===== config.mk =====
export PLATFORM = ihp-sg13g2
export DESIGN_NAME = store_align
export DESIGN_NICKNAME = d
export VERILOG_FILES = /design/src/rtl/store_align.sv
export SDC_FILE = /design/constraint.sdc
export NUM_CORES = 1
export LEC_CHECK = 0
export BUFFER_PORTS_ARGS = -buffer_cell sg13g2_buf_1
export CORE_ASPECT_RATIO = 0.9
export CORE_UTILIZATION = 45
export DETAILED_ROUTE_END_ITERATION = 7
export MAX_ROUTING_LAYER = Metal4
export PLACE_DENSITY = 0.76
export SETUP_SLACK_MARGIN = 0.02
export SLEW_MARGIN = 40
export SYNTH_ARGS = -nofsm -noshare
export SYNTH_HDL_FRONTEND = slang
export SYNTH_SLANG_ARGS = --single-unit

===== constraint.sdc =====
create_clock -name clk -period 2.9 [get_ports clk]
set_input_delay 0.29 -clock clk [delete_from_list [all_inputs] [get_ports clk]]
set_output_delay 0.29 -clock clk [all_outputs]
set_load 0.05 [all_outputs]

===== src/rtl/store_align.sv =====
// Store lane aligner: turns a core store into one or two byte-enabled word writes.
// Stores that cross a word boundary are issued as two sequential beats.
module store_align #(
  parameter int unsigned ADDR_WIDTH = 32
) (
  input  logic                  clk,
  input  logic                  rst,
  input  logic                  req_valid,
  output logic                  req_ready,
  input  logic [ADDR_WIDTH-1:0] req_addr,
  input  logic [31:0]           req_data,
  input  logic [2:0]            req_funct3,
  output logic                  mem_valid,
  input  logic                  mem_ready,
  output logic [ADDR_WIDTH-3:0] mem_addr,
  output logic [3:0]            mem_we,
  output logic [31:0]           mem_din,
  output logic                  done
);

  localparam int unsigned WAW = ADDR_WIDTH - 2;

  localparam logic [1:0] IDLE  = 2'd0;
  localparam logic [1:0] BEAT1 = 2'd1;
  localparam logic [1:0] BEAT2 = 2'd2;

  logic [1:0]     state_q, state_d;
  logic [WAW-1:0] wa_q;
  logic [7:0]     mask_q;
  logic [63:0]    data_q;

  logic [3:0]     base;
  logic [31:0]    data_m;
  logic [7:0]     mask_new;
  logic [63:0]    data_new;
  logic [WAW-1:0] wa_inc;
  logic           split;
  logic           accept;
  logic           unused_funct3;

  // funct3[2] selects sign handling on loads only; stores ignore it.
  assign unused_funct3 = req_funct3[2];

  always_comb begin
    base = 4'b1111;
    unique case (req_funct3[1:0])
      2'b00:   base = 4'b0001;
      2'b01:   base = 4'b0011;
      default: base = 4'b1111;
    endcase
  end

  // Clear bytes above the store size so lanes outside mem_we carry zero.
  assign data_m   = req_data & {{8{base[3]}}, {8{base[2]}}, {8{base[1]}}, {8{base[0]}}};
  assign mask_new = {4'b0000, base} << req_addr[1:0];
  assign data_new = {32'h0, data_m} << {req_addr[1:0], 3'b000};

  assign split  = |mask_q[7:4];
  assign wa_inc = wa_q + {{(WAW-1){1'b0}}, 1'b1};
  assign accept = req_valid && req_ready;

  always_comb begin
    state_d = state_q;
    unique case (state_q)
      IDLE:    if (accept) state_d = BEAT1;
      BEAT1:   if (mem_ready) state_d = split ? BEAT2 : IDLE;
      BEAT2:   if (mem_ready) state_d = IDLE;
      default: state_d = IDLE;
    endcase
  end

  // Outputs decode from registered state only, so req_* never reaches mem_* combinationally.
  always_comb begin
    req_ready = 1'b0;
    mem_valid = 1'b0;
    mem_addr  = '0;
    mem_we    = 4'b0000;
    mem_din   = 32'h0;
    done      = 1'b0;
    unique case (state_q)
      IDLE: begin
        req_ready = 1'b1;
      end
      BEAT1: begin
        mem_valid = 1'b1;
        mem_addr  = wa_q;
        mem_we    = mask_q[3:0];
        mem_din   = data_q[31:0];
        done      = mem_ready && !split;
      end
      BEAT2: begin
        mem_valid = 1'b1;
        mem_addr  = wa_inc;
        mem_we    = mask_q[7:4];
        mem_din   = data_q[63:32];
        done      = mem_ready;
      end
      default: begin
        req_ready = 1'b0;
      end
    endcase
  end

  always_ff @(posedge clk) begin
    if (rst) begin
      state_q <= IDLE;
      wa_q    <= '0;
      mask_q  <= 8'h00;
      data_q  <= 64'h0;
    end else begin
      state_q <= state_d;
      if (accept) begin
        wa_q   <= req_addr[ADDR_WIDTH-1:2];
        mask_q <= mask_new;
        data_q <= data_new;
      end
    end
  end

endmodule

==> results.md, run 1 <==
- Counting cells, the worst reg-to-reg path comes to 8.
- The core area is about 22000 um2.
- The master cell of the clock root buffer is buf_8.
- Global routing used between 20% and 30% of the available Metal2 tracks.
- The most frequent cell on the critical path is buf_1.
- In the detailed route, the total length drawn on Metal4 is 810 um.
- The setup check on the worst reg-to-reg path leaves a slack of 1.27 ns.
- The vertical die dimension is 179.6 um.
- The total buffers and inverters traversed by the critical path is 2.
- The max-fanout violation count is 1.
- The antenna cell count is 0.
- The part of the cycle the worst path needs is about three quarters.
- The first detailed-routing pass took 4 iterations.
- The path type of the worst min-delay path is in -> reg.
- The end-of-flow core utilization is between 50% and 60%.
- The pre-CTS setup slack is between 0.9 and 1 ns.
- The cell family with the largest share of critical-path delay is simple AND/OR/NAND/NOR gates.
- Synthesis produced a netlist whose cell count is 717.
- The total negative setup slack is 0 ns.
- The routed length per placed instance is approximately 25 um.
- In this run the mean area of a mapped cell was 14.59 um2.
- The number of antenna violations at the first check in global routing is 0.
- The area of all placed cells without fillers is between 10000 and 15000 um2.
- The worst hold margin is about 0.16 ns.
- Sorting the synthesized cells by area gives the leading types as dfrbpq_1 45%, nand2_1 8.2%, a21oi_1 7.3%, a22oi_1 7.3%, o21ai_1 3.4%.
- Summing over every cut layer, the via total after detailed routing is between 5000 and 6000.
- TritonCTS built the clock tree.
- Summed over all cells, the static leakage comes to about 650 nW.
- The synthesis warning total is 1.
- After clock tree synthesis, the repair step resized 0 gates.
- The pin count of the biggest net entering global routing is 17.
- In this run, the number of DRC markers left after iteration 0 of detailed routing was 352.
- The synthesized netlist contains 31 unique library cells.
- After detailed routing, the number of vias per cell comes to 5.771.
- The type of destination of the critical path is an output port.
- The count of buffers added by post-CTS timing repair for setup is 0.
- Setup repair after global routing left no endpoint under its margin.
- The final net count is 1041.
- In this design, the stage delay of the slowest critical-path cell is ~0.38 ns.
- The maximum clock skew at final layout is 0.005377 ns.
- The later pin in the worst-skew pair is clocked with a latency of around 0.3 ns.
- The hold-fix buffer count after cts is 0.
- The count of placed standard cells including taps is 951.
- The share of synthesized area occupied by flip-flops and latches is between 40 and 50%.
- The wire length reported by the detailed router is 24420 um.
- The worst hold path cell count is 3.
- The filler cell count in the final layout is around 1300.
- The count of pins over their slew limit is 0.
- At the pin with the least slew margin, the transition time is between 0.4 and 0.5 ns.
- Synthesis inferred 95 register bits.
- For hold timing, the worst endpoint is wa_q[12].
- The critical-path cell with the highest stage delay is or4_2.
- The number of clock sinks is 95.
- The floorplan has 37 rows.
- The routed length on Metal2 is ~13000 um.
- VDD sags by at most roughly 4.2 mV.
- Summed over all nets, wire length on Metal3 after detailed routing comes to roughly 11000 um.
- The area of the die is between 30000 and 40000 um2.
- The cell taking the most area after synthesis is dfrbpq_1.
- After global routing the overflow that remains totals 0.
- After clock tree synthesis, the clock-pin slew on the worst setup and hold paths is 0.03 ns.
- The total setup violations reported at the end of the flow is 0.
- The max-slew headroom at the worst pin is between 80% and 90%.
- The achievable clock frequency is 0.4520 GHz.
- Pin placement for this block handled 140 I/O pins.
- Relative to the synthesized area, the layout overhead comes to 21.68%.
- The post-place instance area is approximately 12000 um2.
- The run finished, with violations left.
- The power density of the placed cells is 269.3 nW/um2.
- The all-layer global routing usage is a little over an eighth.
- For this run, global-route usage on Metal3 was measured as between 10% and 20%.
- The total of max-cap violations is 0.
- The initial utilization of the core area, before any placement, comes to 46.65%.
- The sum of internal, switching and leakage power is between 3 and 4 mW.
- The arrival time of the worst setup path is about 1.9 ns.
- The remaining design rule violation count is 0.
- The startpoint identified for the worst hold timing path is req_addr[14].
- In the global route stage, Metal4 resource usage came out at less than 1%.
- The final reports fail on fanout limit.
- By count the netlist is led by 118 x nand2_1, 95 x dfrbpq_1, 84 x a21oi_1.
- The fraction of layout cells with a size suffix above 1 is 2.683%.
- The global placer's final weighted congestion is 0.6534.
- The number of clock buffers added by TritonCTS is 17.
- nand2_1 is the most common cell in the netlist.
- The count of nets left with antenna violations once routing finished came out at 0.
- The number of well-tap cells placed is 0.
- For this run, the number of standard cells in the final layout without fillers is slightly below 1000.
- The worst reg2reg path endpoint is wa_q[29].
- The die width is roughly 200 um.
- Summing every instance area after synthesis gives approximately 10000 um2.
- The final number of hold-violating endpoints was 0.
- Across all setup checks in the final design, the least slack found is a little under 0.7 ns.
- The worst register-to-register path begins at state_q[0].
- The critical path is of the reg -> out type.
- The post-detailed-placement half-perimeter wirelength is 19970 um.
- The peak-usage layer in the global routing report is Metal2.
- The smallest clock period supported by the final layout is computed as between 2 and 2.5 ns.
- The area fraction of the dominant cell type after synthesis is between 40 and 50%.
- The number of buffers on the longest clock path is 2.
- The critical path goes through nand4_1 > or4_2 > buf_1 > nor3_1 > mux2_1 > buf_1.
- The number of global-route vias before repair came to approximately 5700.
- In the synthesized netlist the dominant register cell turns out to be dfrbpq_1.
- The maximum fanout along the worst path is 7.
- The number of H-tree levels is 4.
- The endpoint required time on the critical path is approximately 2.6 ns.
- STA classifies the critical path startpoint as a register.
- During placement, the flow inserted port buffers numbering 138.
- The first global-routing pass estimated around 38000 um of wire.
[cell type report]
| type | count | area, um2 | area share [%] |
|---|---|---|---|
| Clock buffer | 17 | 749.3 | 5.887 |
| Clock inverter | 1 | 5.443 | 0.04277 |
| Inverter | 48 | 261.3 | 2.053 |
| Multi-Input combinational cell | 502 | 4835 | 37.99 |
| Sequential cell | 95 | 4654 | 36.56 |
| Tie cell | 95 | 689.5 | 5.417 |
| Timing Repair Buffer | 211 | 1533 | 12.05 |
[per-layer routing]
metal / share of wire [%] / vias up
Metal1: - / 2953
Metal2: 52 / 2517
Metal3: 44 / 122
Metal4: 3.3 / 0
Metal5: 0 / -
[cells by family (layout without fill, tap and decap cells)]
logic type      count (synthesis)  after routing  share of synthesized area (%)
buf+inv                       119            277                          9.213
simple gates                  275            275                          23.08
compound gates                201            201                          19.04
other cells                     1             95                        0.06940
flops                          95             95                          44.50
mux                            14             14                          2.429
xor+xnor                       12             12                          1.666
[tightest hold or removal path, delay by kind of cell]
kind | cells | cell delay (ns)
buffers and inverters | 1 | 0.05
AND/OR/NAND/NOR | 1 | 0.03
AO/OA/AOI/OAI | 1 | 0.05
[sequential cells by signal (all words and copies together), names as in the netlist]
signal	count
data_q	56
mask_q	7
wa_q	30
state_q	2
[layout by cell type, fill, tap and decap left out, drive strengths merged]
master  count
nand2     118
nor4        8
and4        5
and3        2
dfrbpq     95
a221oi      8
xor2        2
and2       25
o21ai      39
buf       228
nand2b      5
mux2       14
nor3       12
nand4      11
or4         2
or3         8
inv        49
or2         1
nand3      16
nand3b     13
a21oi      84
nor2b       4
nor2       45
tiehi      95
a22oi      70
xnor2      10
[where the power goes]
group / total, mW / switching (mW) / internal [mW]
clock: 1.22 / 0.393 / 0.826
sequential: 1.89 / 0.0335 / 1.85
combinational: 0.323 / 0.225 / 0.0985
total: 3.43 / 0.651 / 2.78
[how the worst max path moves through the flow]
stage,startpoint,end,slack (ns),cells past startpoint
6_report,wa_q[6],mem_addr[23],0.69,6
5_1_grt,wa_q[6],mem_addr[23],0.55,6
4_1_cts,wa_q[6],mem_addr[23],0.66,6
3_5_place_dp,wa_q[6],mem_addr[23],0.98,6
3_3_place_gp,wa_q[6],mem_addr[23],1.02,6
2_1_floorplan,wa_q[1],mem_addr[21],1.34,7
No activity file was read; power rests on OpenSTA's default activity.
==> run 2: changes to the inputs <==
--- a/config.mk
+++ b/config.mk
@@ -10,7 +10,7 @@
 export CORE_UTILIZATION = 45
 export DETAILED_ROUTE_END_ITERATION = 7
 export MAX_ROUTING_LAYER = Metal4
-export PLACE_DENSITY = 0.76
+export PLACE_DENSITY = 0.79
 export SETUP_SLACK_MARGIN = 0.02
 export SLEW_MARGIN = 40
 export SYNTH_ARGS = -nofsm -noshare
==> constraint.sdc (replaced) <==
create_clock -name clk -period 1.8 [get_ports clk]
set_input_delay 0.18 -clock clk [delete_from_list [all_inputs] [get_ports clk]]
set_output_delay 0.18 -clock clk [all_outputs]
set_load 0.05 [all_outputs]
==> run 2 against run 1 <==
Compared with the run above:
- the run still ends with fanout limit unresolved
- clock skew about the same
- first-iteration DRC count decreased by 8.8%
- via count increased by 4.7%
- critical path depth increased by 1
- utilization increased by 2.3 points
- sequential share of layout area decreased by 1.3 points
- highest routed layer unchanged
- largest cell class unchanged
- non-clock buffer count increased by 31
- wire length increased by 2.4%
- die area unchanged
==> results.md, run 2 (same netlist as run 1, synthesis figures left out) <==
- The die is ~200 um wide.
- The number of antenna violations at the first check in global routing is 0.
- The post-place instance area is 12260 um2.
- At the placement stage, the worst setup path has a slack of around 0.14 ns.
- Combinational cells account for between 9 and 10% of the total power.
- Of the total power, the clock network draws approximately a third.
- The initial cell density of the core is 46.65%.
- Net switching is between 10% and 20% of the power.
- After detailed routing, the number of remaining DRC violations is 0.
- The run finished, with violations left.
- The worst register-to-register path has a setup slack of roughly 0.3 ns.
- The fraction of layout cells with a size suffix above 1 is 7.800%.
- The largest vdd supply drop is between 10 and 15 mV.
- The all-layer global routing usage is around an eighth.
- The global-route wire length before repair is between 30000 and 40000 um.
- The max-slew headroom at the worst pin is 83.43%.
- The pin count of the biggest net entering global routing is 17.
- Summed over all nets, the switching power comes to approximately 1.0 mW.
- The CTS tree is built.
- The critical path in this run is classified as reg -> out.
- The hold-fix buffer count after cts is 0.
- The largest registers in the layout are data_q (56), wa_q (30), mask_q (7).
- The vias after detailed routing is 5855.
- Sequential cells burn 54.9% of the power.
- The number of cells on the worst reg-to-reg path is 7.
- Cells fill slightly below 60% of the core in the end.
- The area of the die is roughly 35000 um2.
- Broken down by cell family, the worst path's largest delay share belongs to simple AND/OR/NAND/NOR gates.
- The global placer's final weighted congestion is 0.6330.
- The post-layout minimum cycle time is about 1.7 ns.
- The highest cell delay on the worst timing path is between 0.2 and 0.3 ns.
- The final net count is around 1100.
- Leaving out fill and tap cells, the most frequent cells in the layout are 206 x buf_1, 118 x nand2_1, 95 x tiehi.
- The checks that failed: fanout limit.
- The final number of hold-violating endpoints is 0.
- The first routing iteration left ~320 violations.
- The number of clock sinks is 95.
- The top-level port count is 140.
- The aggregate global routing overflow is 0.
- The startpoint of the worst register-to-register path is state_q[0].
- The routed design has approximately 25000 um of wire.
- Setup repair after global routing could not meet its margin everywhere.
- The count of buffers added on input and output ports is around 140.
- Counting instances, the worst hold path has a depth of 3.
- With fillers left out, the area of the finished cells amounts to ~13000 um2.
- The routed length per placed instance is ~25 um.
- Once detail routing completed, the nets flagged for antenna violations numbered 0.
- The register with the most flip-flops in the layout has 56 of them.
- The part of the cycle the worst path needs is a little over nine tenths.
- The vertical die dimension is between 150 and 200 um.
- The total setup violations reported at the end of the flow is 0.
- The final worst-path setup slack is slightly below 0.08 ns.
- The internal power of the cells totals approximately 4.5 mW.
- Across the run, the number of max-cap violations was 0.
- The H-tree generated during clock tree synthesis spans 4 levels.
- The launching element type of the critical path is a register.
- The type of destination of the critical path is an output port.
- The total iterations of the first detailed-routing run is 5.
- The number of core rows is 37.
- The number of global-route vias before repair is 5841.
- The most common library cell in the layout ignoring fill and taps is buf_1.
- The via count normalized by instance count is 5.855.
- The total area inside the core boundary comes to approximately 22000 um2.
- The signal on the critical path passes through nand4_1 > buf_2 > or4_2 > buf_4 > or3_1 > a21oi_1 > buf_8.
- The cell depth of the worst setup path is 7.
- Clock-pin slew was measured on the worst setup and hold paths at 0.03 ns.
- The insertion delay of the later-clocked pin in the worst-skew pair is 0.30 ns.
- data_q holds more flip-flops than any other register.
- The most critical setup path has its startpoint at wa_q[6].
- The static power due to leakage is 637.7 nW.
- The number of buffers added by the clock tree synthesis step is 17.
- The max-fanout violation count was 1.
- Derived from the worst setup path, the maximum achievable clock frequency is between 0.5 and 0.6 GHz.
- The power density of the placed cells is between 400 and 500 nW/um2.
- The tree is rooted in a buf_8.
- At the pin with the least slew margin, the transition time is between 0.4 and 0.5 ns.
- Clock skew on the completed layout was measured at about 0.0053 ns.
- STA puts the critical path data required time at 1.62 ns.
- The path class of the tightest hold or removal check is in -> reg.
- For this design, the slowest cell found on the critical path is or4_2.
- The relative area change from synthesis to final layout is 26.61%.
- The count of pins over their slew limit came to 0.
- The post-detailed-placement half-perimeter wirelength is between 20000 and 25000 um.
- No sink is reached through more buffers than the 2 on the longest clock path.
- For this floorplan the total number of well-tap instances is 0.
- At the worst endpoint, the arrival time is ~1.5 ns.
- The maximum fanout along the worst path is 8.
- The worst hold margin is roughly 0.052 ns.
- The worst register-to-register path ends at data_q[28].
- The total buffers and inverters traversed by the critical path is 3.
- The antenna cell count is 0.
- The worst setup path endpoint is mem_addr[21].
run 2: cell type report:
type                            count  area [um2]
Clock inverter                      1       5.443
Tie cell                           95       689.5
Sequential cell                    95        4670
Timing Repair Buffer              242        1990
Inverter                           48       261.3
Multi-Input combinational cell    502        4877
Clock buffer                       17       749.3
Fill cell                        1240        9179
run 2: routing by layer:
metal   routed length [um]  global-route usage [%]
Metal2               13100                   24.47
Metal4                1094                  0.4582
Metal5                   0                       -
Metal3               10800                   14.36
run 2: tightest hold or removal path, delay by kind of cell:
family | cells | cell delay [ns]
buffers and inverters | 1 | 0.05
AO/OA/AOI/OAI | 1 | 0.05
AND/OR/NAND/NOR | 1 | 0.03
run 2: worst min-delay path by stage:
stage                            start  slack (ns)        end
after global routing      req_addr[25]        0.03   wa_q[23]
final                     req_addr[15]        0.05   wa_q[13]
after detailed placement     data_q[6]        0.29  data_q[6]
after floorplan              data_q[0]        0.27  data_q[0]
after global placement       data_q[6]        0.28  data_q[6]
after CTS                 req_addr[23]        0.03   wa_q[21]
run 2: per-stage QoR:
stage	TNS (ns)	std cells	power, mW
floorplan	0	811	3.421
global placement	0	969	3.580
finish	0	1000	5.543
global route	-0.01595	1000	5.718
detailed placement	0	969	3.590
CTS	0	995	5.555
run 2: what timing repair did:
action                                  in CTS  in global routing
resized for setup                            5                 34
endpoints found under the setup margin      19                 25
setup buffers                                8                  5
pin swaps                                    5                  4
run 2: power groups by stage:
stage / clock network (mW) / logic [mW] / registers (mW)
floorplan: 0 / 0.383 / 3.04
global placement: 0 / 0.519 / 3.06
detailed placement: 0 / 0.526 / 3.06
CTS: 1.98 / 0.532 / 3.04
global route: 2.07 / 0.600 / 3.05
finish: 1.96 / 0.543 / 3.04
==> run 3: changes to the inputs <==
--- a/config.mk
+++ b/config.mk
@@ -11,7 +11,7 @@
 export DETAILED_ROUTE_END_ITERATION = 7
 export MAX_ROUTING_LAYER = Metal4
 export PLACE_DENSITY = 0.79
-export SETUP_SLACK_MARGIN = 0.02
+export SETUP_SLACK_MARGIN = 0.1
 export SLEW_MARGIN = 40
 export SYNTH_ARGS = -nofsm -noshare
 export SYNTH_HDL_FRONTEND = slang
==> run 3 against run 2 <==
Compared with the run above:
- the run still ends with fanout limit unresolved
- clock skew is 0.0017 ns higher
- sequential share of layout area is 0.63 points lower
- non-clock buffer count is 19 higher
- hold slack got worse by 0.0016 ns
- final area grew 2.1%
- critical path type unchanged
- largest cell class unchanged
- highest routed layer unchanged
==> results.md, run 3 (same netlist as run 1, synthesis figures left out) <==
- Summing over every cut layer, the via total after detailed routing is 5966.
- The global placer's final weighted congestion is 0.6330.
- The sum of internal, switching and leakage power is 5.567 mW.
- The tightest min-delay check is of the in -> reg type.
- The core region is approximately 22000 um2.
- Relative to the synthesized area, the layout overhead comes to 29.25%.
- The clock drives between 90 and 100 sinks.
- The worst path meets setup with 0.07149 ns of slack.
- Leaving out fill and tap cells, the most frequent cells in the layout are 215 x buf_1, 118 x nand2_1, 95 x tiehi.
- In this run the power density over the cells is a little over 400 nW/um2.
- In the final layout, the registers with the most flip-flops are data_q (56), wa_q (30), mask_q (7).
- The worst hold margin is between 0.05 and 0.06 ns.
- The library cell used most frequently in the layout, excluding fill and tap cells, is buf_1.
- For the final routed database, the setup TNS stands at 0 ns.
- Input and output buffers added on the ports amount to approximately 140.
- For this design, the CTS-stage hold fixing added 0 buffers.
- In this design, the stage delay of the slowest critical-path cell is roughly 0.3 ns.
- TritonCTS built the clock tree.
- Walking the worst path, the cells encountered are nand4_1 > buf_2 > or4_2 > buf_2 > buf_4 > or3_1 > a21oi_2 > buf_8.
- Static timing analysis puts the maximum clock frequency at between 0.5 and 0.6 GHz.
- Setup violations remaining at the end of the flow were counted as 0.
- Clock skew on the completed layout was measured at roughly 0.0070 ns.
- Setup repair after global routing could not meet its margin everywhere.
- In this design, the critical path's most frequently occurring cell is buf_2.
- The maximum fanout along the worst path is 4.
- The die width is about 200 um.
- The total iterations of the first detailed-routing run is 4.
- Across the VDD grid, the largest voltage drop is between 10 and 15 mV.
- The master cell of the clock root buffer is buf_8.
- The number of well-tap cells placed is 0.
- The critical path in this run is classified as reg -> out.
- The fraction of layout cells with a size suffix above 1 is about a tenth.
- The later pin in the worst-skew pair is clocked with a latency of ~0.29 ns.
- The endpoint identified for the worst register-to-register timing path is data_q[28].
- The number of antenna violations at the first check in global routing is 0.
- The transition time of the tightest slew-check pin is about 0.41 ns.
- The max-slew headroom at the worst pin is a little over four fifths.
- The worst setup slack for register-to-register paths is 0.36 ns.
- The final layout contains ~1100 nets.
- The path with the worst hold slack has its endpoint at wa_q[13].
- The register with the most flip-flops in the layout has 56 of them.
- The number of buffers on the longest clock path is 2.
- The initial cell density of the core is between 40% and 50%.
- The analysis attributes to cell leakage a power of around 630 nW.
- The post-detailed-placement half-perimeter wirelength is 20020 um.
- The final number of hold-violating endpoints is 0.
- The via count normalized by instance count is just under 6.
- 0 antenna diodes ended up in the layout.
- The number of H-tree levels is 4.
- The number of global-route vias before repair came to between 5000 and 6000.
- The worst setup path is captured at an output port.
- The remaining design rule violation count is 0.
- The final reports fail on fanout limit.
- The end-of-flow core utilization is 60.29%.
- Dividing the detail-routed wire length by the instance count gives about 25 um.
- The die covers about 35000 um2.
- The count of pins over their slew limit is 0.
- The worst path needs between 1.5 and 2 ns of the cycle, external delays included.
- The final critical path takes up slightly below 100% of the cycle.
- The total of max-cap violations is 0.
- At the placement stage, the worst setup path has a slack of 0.1446 ns.
- The number of core rows is 37.
- The worst hold path cell count is 3.
- The launching element type of the critical path is a register.
- The pin count of the biggest net entering global routing is 17.
- For this design, the slowest cell found on the critical path is or4_2.
- The worst register-to-register path begins at state_q[1].
- The number of buffers added by the clock tree synthesis step is 17.
- The flow ran to the end, but the final reports show violations.
- The max-fanout violation count is 1.
- The arrival time of the worst setup path is 1.55 ns.
- Measured in cells, the most critical reg-to-reg path has a length of 7.
- The top-level port count is 140.
- The all-layer global routing usage is a little over an eighth.
- For this block, the initial DRC count from the detailed router was approximately 370.
- The count of nets left with antenna violations once routing finished came out at 0.
- STA puts the critical path data required time at roughly 1.6 ns.
- Ranked by flip-flop count, first place goes to data_q.
- The startpoint of the worst hold path is req_addr[15].
- The routed design has 25600 um of wire.
- The global-route wire length before repair is roughly 39000 um.
- The die is between 150 and 200 um tall.
- The aggregate global routing overflow is 0.
- After clock tree synthesis, the clock-pin slew on the worst setup and hold paths is around 0.03 ns.
run 3: timing repair:
item / 4_1_cts / 5_1_grt
setup endpoints to repair: 21 / 43
pin swaps: 7 / 12
setup buffers: 11 / 21
resized for setup: 23 / 48
run 3: per-layer routing:
metal | wire [um] | part of all wire [%] | vias to the layer above | track usage, %
Metal1 | - | - | 3059 | -
Metal2 | 13330 | 52 | 2682 | 24.57
Metal3 | 10910 | 43 | 225 | 14.39
Metal4 | 1356 | 5.3 | 0 | 0.4582
Metal5 | 0 | 0 | - | -
run 3: worst max-delay path by stage:
stage	start	to	slack (ns)
final	wa_q[8]	mem_addr[27]	0.07
after global routing	wa_q[8]	mem_addr[27]	0.005
after CTS	wa_q[6]	mem_addr[22]	0.06
after detailed placement	wa_q[6]	mem_addr[22]	0.14
after global placement	wa_q[6]	mem_addr[23]	0.21
after floorplan	wa_q[1]	mem_addr[21]	0.35
run 3: final cells by class:
type | count | area, um2
Fill cell | 1222 | 8903
Multi-Input combinational cell | 502 | 4924
Sequential cell | 95 | 4683
Timing Repair Buffer | 261 | 2206
Clock buffer | 17 | 749.3
Tie cell | 95 | 689.5
Inverter | 48 | 261.3
Clock inverter | 1 | 5.443
run 3: critical path: cells and delay by family, from the launching register on:
kind,cells,cell delay [ns]
and+or+nand+nor,3,0.54
buffers and inverters,4,0.42
DFF,1,0.20
AOI/OAI and AO/OA,1,0.10
run 3: through the flow:
| step | cell area, um2 | std cells |
|---|---|---|
| detailed placement | 12260 | 969 |
| finish | 13520 | 1019 |
| global placement | 12260 | 969 |
| floorplan | 11140 | 811 |
| CTS | 13180 | 998 |
| global route | 13520 | 1019 |
run 3: report_power, final:
part	total, mW	switching [mW]	internal (mW)
Combinational	0.563	0.378	0.185
Sequential	3.04	0.0547	2.99
Clock	1.96	0.629	1.33
